==> config.mk <==
export PLATFORM = asap7
export DESIGN_NAME = pulse_meter
export DESIGN_NICKNAME = d
export VERILOG_FILES = /design/src/rtl/pulse_meter.sv
export SDC_FILE = /design/constraint.sdc
export NUM_CORES = 1
export LEC_CHECK = 0
export ABC_AREA = 1
export ABC_CLOCK_PERIOD_IN_PS = 480
export BUFFER_PORTS_ARGS = -buffer_cell BUFx2_ASAP7_75t_R
export CORE_MARGIN = 1
export CORE_UTILIZATION = 45
export CORNER = TC
export CTS_CLUSTER_SIZE = 28
export DETAILED_ROUTE_END_ITERATION = 6
export PLACE_DENSITY_LB_ADDON = 0.1
export SYNTH_ARGS = -nofsm -noshare
export SYNTH_HDL_FRONTEND = slang
export SYNTH_SLANG_ARGS = --single-unit
==> constraint.sdc <==
# times in ps, capacitances in fF
create_clock -name clock -period 480 [get_ports clock]
set_input_delay 24 -clock clock [delete_from_list [all_inputs] [get_ports clock]]
set_output_delay 24 -clock clock [all_outputs]
set_load 0.5 [all_outputs]
==> src/rtl/pulse_meter.sv <==
// pulse_meter: measures the length (in clock cycles) of each complete high
// pulse on `in` and hands it to a consumer over the dav_/rfd byte handshake.
// Optional feature macro: PULSE_METER_OVF_EN adds the `ovf` saturation flag.
module pulse_meter (
  input  logic       clock,
  input  logic       reset_,
  input  logic       in,
  input  logic       rfd,
  output logic       dav_,
  output logic [7:0] num
`ifdef PULSE_METER_OVF_EN
  ,output logic      ovf
`endif
);

  typedef enum logic [2:0] {W0, W1, MEAS, HS_OUT, HS_ACK} state_t;

  state_t     state_q, state_d;
  logic [7:0] count;

  // State register
  always_ff @(posedge clock or negedge reset_) begin
    if (!reset_) state_q <= W0;
    else         state_q <= state_d;
  end

  // Next-state logic; W0 exists so a pulse already high is never measured
  always_comb begin
    state_d = state_q;
    case (state_q)
      W0:      if (!in) state_d = W1;
      W1:      if (in)  state_d = MEAS;
      MEAS:    if (!in) state_d = HS_OUT;
      HS_OUT:  if (!rfd) state_d = HS_ACK;
      HS_ACK:  if (rfd) state_d = W0;
      default: state_d = W0;
    endcase
  end

  // Pulse counter, result capture and dav_ handshake output
  always_ff @(posedge clock or negedge reset_) begin
    if (!reset_) begin
      count <= 8'd0;
      num   <= 8'd0;
      dav_  <= 1'b1;
    end else begin
      case (state_q)
        W1:     if (in) count <= 8'd1;
        MEAS: begin
          if (in) begin
            if (count != 8'hff) count <= count + 8'd1;
          end else begin
            num  <= count;
            dav_ <= 1'b0;
          end
        end
        HS_OUT: if (!rfd) dav_ <= 1'b1;
        default: ;
      endcase
    end
  end

`ifdef PULSE_METER_OVF_EN
  logic ovf_bit;

  // Overflow tracking: set when a sample arrives with the counter already full
  always_ff @(posedge clock or negedge reset_) begin
    if (!reset_) begin
      ovf_bit <= 1'b0;
      ovf     <= 1'b0;
    end else begin
      case (state_q)
        MEAS: begin
          if (in) begin
            if (count == 8'hff) ovf_bit <= 1'b1;
          end else begin
            ovf <= ovf_bit;
          end
        end
        HS_ACK: if (rfd) ovf_bit <= 1'b0;
        default: ;
      endcase
    end
  end
`endif

endmodule

==> out/metrics.csv, run 1 <==
metric;value;unit
post-route ant nets;0;
setup bufs post-CTS;0;
CTS Hold Bufs;5;
crit end category;flop;
# diodes;0;
RD Place Congestion;0.4817;
Clk Latency, worst-skew pair;47;ps
first-pass GRT wire length;520;um
R2R cell count;7;
nature of the critical path startpoint;flop;
average instance area after synthesis;0.1297;sq um
Main synth FF type;DFFASRHQNx1;
largest family of logic cells by synthesized area;simple AND/OR/NAND/NOR gates;
largest net degree at the start of global routing;20;
clock root buffer;BUFx2;
number of global-route vias before repair;1191;
Iter 0 DRT Violations;22;
Layout fillers;215;
post-synthesis cell type count;23;
H-tree Lvls;1;
nets@finish;188;
DR vias;1249;
CP arrival;319;ps
Seq/Total Area, Yosys;40.03;%
Setup TNS;0;ps
post-synthesis compound-gate area fraction;17.40;%
Ports;13;
total grt overflow;0;
Final Max Slew Viols;0;
placed instance count;219;
warning count from the yosys run;1;
netlist area before placement;18.94;sq um
Power Dens Cells;7997;nW/um^2
Period minus WS final;287.7;ps
post-synthesis share of cell area spent on xor and xnor gates;0.8468;%
DP Wirelength;237.2;um
hold crit path type;input port to async pin;
Chip Height;8.487;um
worst reg2reg path endpoint;count[2]$_DFFE_PN0P_;
Finished Core Util;56.16;%
core area;39.91;sq um
clock transition at the registers of the reported paths;33;ps
Adder-Cell Fraction of Synth Area;0;%
final hold vios;0;
leading area contributor after synthesis;DFFASRHQNx1;
max cap viols;0;
Tot GR Track Use;5.919;%
Worst R2R Start;state_q[0]$_DFFE_PN0P_;
layout cell share with drive strength beyond 1;21.31;%
Core Rows;23;
Synth top area share;40.03;%
Vias/cell;5.454;
Mapped Cells;146;
multi-input logic area;9.827;sq um
Slew headroom;71.90;%
outcome;finished clean;
Yosys reg bits;20;
port bufs;12;
Routed wire per std cell;1.336;um
Async S/R FF share, synth;100.0;%
Max Clock Skew;3.900;ps
maximum vdd drop;2591;uV
maximum clock frequency;3476;MHz
CTS tree;built;
leak pwr;14.44;nW
CTS resizes;0;
final-report setup violation count;0;
M2 WL;128;um
M4 wire length;20;um
Area Growth Syn to Fin;18.32;%
Die Width;8.487;um
WL M3;148;um
clk buf depth;2;
RSZ-0062 raised after global routing;false;
Critical Path RT;511;ps
final cell count without fillers;229;
Initial Util;47.46;%
largest cells by area after synthesis;DFFASRHQNx1 40%, NAND2x1 12%, NOR2x1 7.9%;
Critical Path Fanout Max;8;
setup slack, reg-to-reg;192;ps
most numerous cell in the Yosys netlist;NAND2x1;
critical path class;flop to flop;
list of most frequent post-synthesis cells;26 x NAND2x1, 23 x INVx1, 20 x DFFASRHQNx1;
# DRC;0;
Routed Wire Length;306;um
register area;7.582;sq um
simple-gate share of the synthesized area;33.64;%
clock sink count;20;
crit share post-route;59.93;%
Num CTS Buffers;3;
worst-margin pin slew;89.90;ps
drt first pass iters;3;
Die Area;72.03;sq um
layer usage:
| layer | GRT usage (%) | part of all wire, % | up-vias |
|---|---|---|---|
| M7 | 0 | 0 | - |
| M6 | 0 | 0 | 0 |
| M5 | 2.313 | 2.9 | 0 |
| M4 | 1.429 | 6.5 | 9 |
| M3 | 11.60 | 48 | 52 |
| M2 | 13.60 | 42 | 682 |
| M1 | - | - | 506 |
final cells by class:
type / instances / area share (%)
Timing Repair Buffer: 18 / 5.856
Tap cell: 46 / 5.986
Clock buffer: 4 / 1.757
Tie cell: 20 / 3.904
Sequential cell: 20 / 33.83
Inverter: 24 / 4.815
Multi-Input combinational cell: 97 / 43.85
where the power goes:
part           internal, mW  total [mW]  switching [mW]
Sequential           0.0504      0.0647          0.0143
Clock                0.0134      0.0284          0.0150
Combinational        0.0331      0.0861          0.0530
state kept, by name, summed over array words and instances (netlist names):
register and count:
count 8, num 8, state_q 3, dav_ 1
placed cells by master (no fill, tap or decap):
cell type,instances
NOR2x2,2
TIEHIx1,20
NAND2x2,6
NOR3x1,2
OA21x2,2
AOI21x1,7
XOR2x2,1
AOI22x1,1
AND4x1,1
BUFx2,21
NOR2x1,17
NAND2x1,26
AO21x1,15
DFFASRHQNx1,20
INVx3,1
AND2x2,5
AO32x1,1
BUFx8,1
INVx1,23
NAND3x1,2
AND3x1,3
OAI21x1,6
through the flow:
step	power, mW	setup WS, ps	instance area (sq um)	hold slack [ps]
4_1_cts	0.1806	192.5	22.34	1.264
2_1_floorplan	0.1404	218.9	19.77	-2.668
3_5_place_dp	0.1518	196.2	21.58	40.17
6_report	0.1792	192.3	22.41	7.254
5_1_grt	0.1867	178.8	22.41	4.628
3_3_place_gp	0.1505	204.0	21.58	39.69
worst max path at each step:
stage                                 from  slack, ps                    to
floorplan           state_q[0]$_DFFE_PN0P_        219  count[0]$_DFFE_PN0P_
global placement    state_q[0]$_DFFE_PN0P_        204  count[0]$_DFFE_PN0P_
detailed placement  state_q[0]$_DFFE_PN0P_        196  count[2]$_DFFE_PN0P_
CTS                 state_q[0]$_DFFE_PN0P_        192  count[2]$_DFFE_PN0P_
global route        state_q[0]$_DFFE_PN0P_        179  count[2]$_DFFE_PN0P_
finish              state_q[0]$_DFFE_PN0P_        192  count[2]$_DFFE_PN0P_
critical path, stage by stage, from the launching register on:
cell and delay (ps):
DFFASRHQNx1 89, NAND2x2 34, NOR2x2 31, OAI21x1 40, INVx3 21, NAND2x2 24, NAND2x1 17, NAND2x2 14
kinds of logic (layout without fill, tap and decap cells):
group	count (synthesis)	count (layout)
compound gates	32	32
flops	20	20
other cells	1	20
xor+xnor	1	1
simple gates	64	64
buf+inv	28	46
Power figures use the tool's default switching activity.
==> run 2: changes to the inputs <==
Settings changed: ABC_CLOCK_PERIOD_IN_PS 480 to 300.
Clock period 480 ps to 300 ps, I/O delays scaled along.
==> run 2 against run 1 <==
Compared with the run above: final cell count is 3.5% higher; clock-buffer cell count fell by 1; non-clock buffer count grew 8; power up 63%; clock skew increased by 0.73 ps; hold slack lost 7.1 ps; global-route usage is 0.11 points higher; sequential share of layout area fell by 0.90 points; first-iteration DRC count shrank 50%; register-to-register slack got worse by 150 ps; critical endpoint unchanged; largest power group unchanged; highest routed layer unchanged.
==> out/metrics.csv, run 2 (same netlist as run 1, synthesis figures left out) <==
metric;value;unit;change
clk buf depth;2;;unchanged
first-pass GRT wire length;534;um;was 520 um
Net Sw Frac;46.84;%;was 45.91%
nets@finish;196;;was 188
Layout fillers;227;;was 215
Num CTS Buffers;3;;unchanged
hold crit path type;input port to async pin;;unchanged
crit share post-route;87.51;%;was 59.93%
Clk Latency, worst-skew pair;49;ps;was 47 ps
Initial Util;47.46;%;unchanged
Final Instance Area;23.02;sq um;was 22.41 sq um
final-report setup violation count;0;;unchanged
Int Pwr;0.1553;mW;was 0.09693 mW
Die Width;8.487;um;unchanged
number of global-route vias before repair;1202;;was 1191
Placed Area;22.37;sq um;was 21.58 sq um
setup bufs post-CTS;0;;unchanged
most frequent cells in the layout;26 x NAND2x1, 23 x INVx1, 20 x BUFx2, 20 x DFFASRHQNx1, 20 x TIEHIx1;;was 26 x NAND2x1, 23 x INVx1, 21 x BUFx2, 20 x DFFASRHQNx1, 20 x TIEHIx1
Core Rows;23;;unchanged
M4 wire length;19;um;was 20 um
Final Max Slew Viols;0;;unchanged
Max Clock Skew;4.629;ps;was 3.900 ps
Logic pwr share;54.9;%;was 48.0%
Tot GR Track Use;6.025;%;was 5.919%
# diodes;0;;unchanged
maximum vdd drop;5053;uV;was 2591 uV
clock transition at the registers of the reported paths;38;ps;was 33 ps
top layer in use;M5;;unchanged
Period minus WS final;262.5;ps;was 287.7 ps
M2 WL;136;um;was 128 um
Ports;13;;unchanged
post-route ant nets;0;;unchanged
clock sink count;20;;unchanged
critical path class;flop to flop;;unchanged
DP Wirelength;250.8;um;was 237.2 um
core area;39.91;sq um;unchanged
clock share of power;13.1;%;was 15.9%
Power Dens Cells;12690;nW/um^2;was 7997 nW/um^2
Routed Wire Length;318;um;was 306 um
RD Place Congestion;0.4783;;was 0.4817
worst-margin pin slew;93.18;ps;was 89.90 ps
Setup TNS;0;ps;unchanged
layout cell share with drive strength beyond 1;24.61;%;was 21.31%
Reg power frac;31.9;%;was 36.1%
drt first pass iters;2;;was 3
Largest regs;count (8), num (8), state_q (3);;unchanged
# DRC;0;;unchanged
Die Area;72.03;sq um;unchanged
max cap viols;0;;unchanged
port bufs;12;;unchanged
Area Growth Syn to Fin;21.56;%;was 18.32%
CTS tree;built;;unchanged
RSZ-0062 raised after global routing;false;;unchanged
Chip Height;8.487;um;unchanged
Slew headroom;70.88;%;was 71.90%
largest net degree at the start of global routing;21;;was 20
nature of the critical path startpoint;flop;;unchanged
Critical Path Fanout Max;5;;was 8
total grt overflow;0;;unchanged
commonest non-fill, non-tap cell in the layout;NAND2x1;;unchanged
DR vias;1266;;was 1249
CP arrival;296;ps;was 319 ps
WL M3;155;um;was 148 um
H-tree Lvls;1;;unchanged
final hold vios;0;;unchanged
Net Switching;0.1369;mW;was 0.08227 mW
Iter 0 DRT Violations;11;;was 22
Critical Path RT;333;ps;was 511 ps
Routed wire per std cell;1.342;um;was 1.336 um
maximum clock frequency;3809;MHz;was 3476 MHz
Vias/cell;5.342;;was 5.454
clock root buffer;BUFx2;;unchanged
leak pwr;15.79;nW;was 14.44 nW
outcome;finished clean;;unchanged
crit end category;flop;;unchanged
run 2: critical path, cell delays in order, from the launching register on:
cell,delay [ps]
DFFASRHQNx1,84
NAND2x1,26
NOR2x1,25
OAI21x1,35
INVx3,21
NAND2x2,24
NAND2x1,18
NAND2x2,14
run 2: path summary, 6_finish.rpt:
kind	from	to	slack, ps	depth (start not counted)
max	state_q[2]$_DFFE_PN0P_	count[2]$_DFFE_PN0P_	37	7
min reg2reg	dav_$_DFFE_PN1P_	dav_$_DFFE_PN1P_	66	2
min	reset_	num[3]$_DFFE_PN0P_	0.1	3
max in group asynchronous	reset_	dav_$_DFFE_PN1P_	247	3
min in group clock	in	count[7]$_DFFE_PN0P_	8	4
max reg2reg	state_q[2]$_DFFE_PN0P_	count[2]$_DFFE_PN0P_	37	7
run 2: power groups by stage:
stage	combinational, mW	sequential, mW	clock, mW
final	0.161	0.0933	0.0383
after global routing	0.169	0.0942	0.0410
after CTS	0.161	0.0934	0.0394
after detailed placement	0.160	0.0955	0
after global placement	0.159	0.0954	0
after floorplan	0.126	0.0987	0
run 2: per-stage QoR:
stage          util [%]  worst slack (ps)  hold slack [ps]  power [mW]  std cells
2_1_floorplan         -             38.88           -11.67      0.2247        165
3_3_place_gp      56.05             45.03            30.78      0.2542        228
3_5_place_dp      56.05             41.37            31.33      0.2556        228
4_1_cts           57.69             37.81           0.4179      0.2944        237
5_1_grt           57.69             30.30           0.2152      0.3045        237
6_report          57.69             37.47           0.1160      0.2922        237
run 2: layout make-up:
class	count	area (sq um)	share of cell area, %
timing repair buffer	26	2.027	8.803
inverter	24	1.079	4.687
sequential	20	7.582	32.93
clock buffer	3	0.2187	0.9500
tie	20	0.8748	3.800
clock inverter	1	0.07290	0.3167
multi-input combinational	97	9.827	42.69
tap	46	1.341	5.826
run 2: per-layer routing:
layer  track usage [%]  vias up
M2               13.83      695
M4               1.787        8
M3               12.25       41
M6                   0        0
M5               1.438        0
M1                   -      522
M7                   0        -
run 2: what timing repair did:
action	4_1_cts	5_1_grt
hold buffers	5	0
gates resized for setup	0	0
endpoints found under the hold margin	22	0
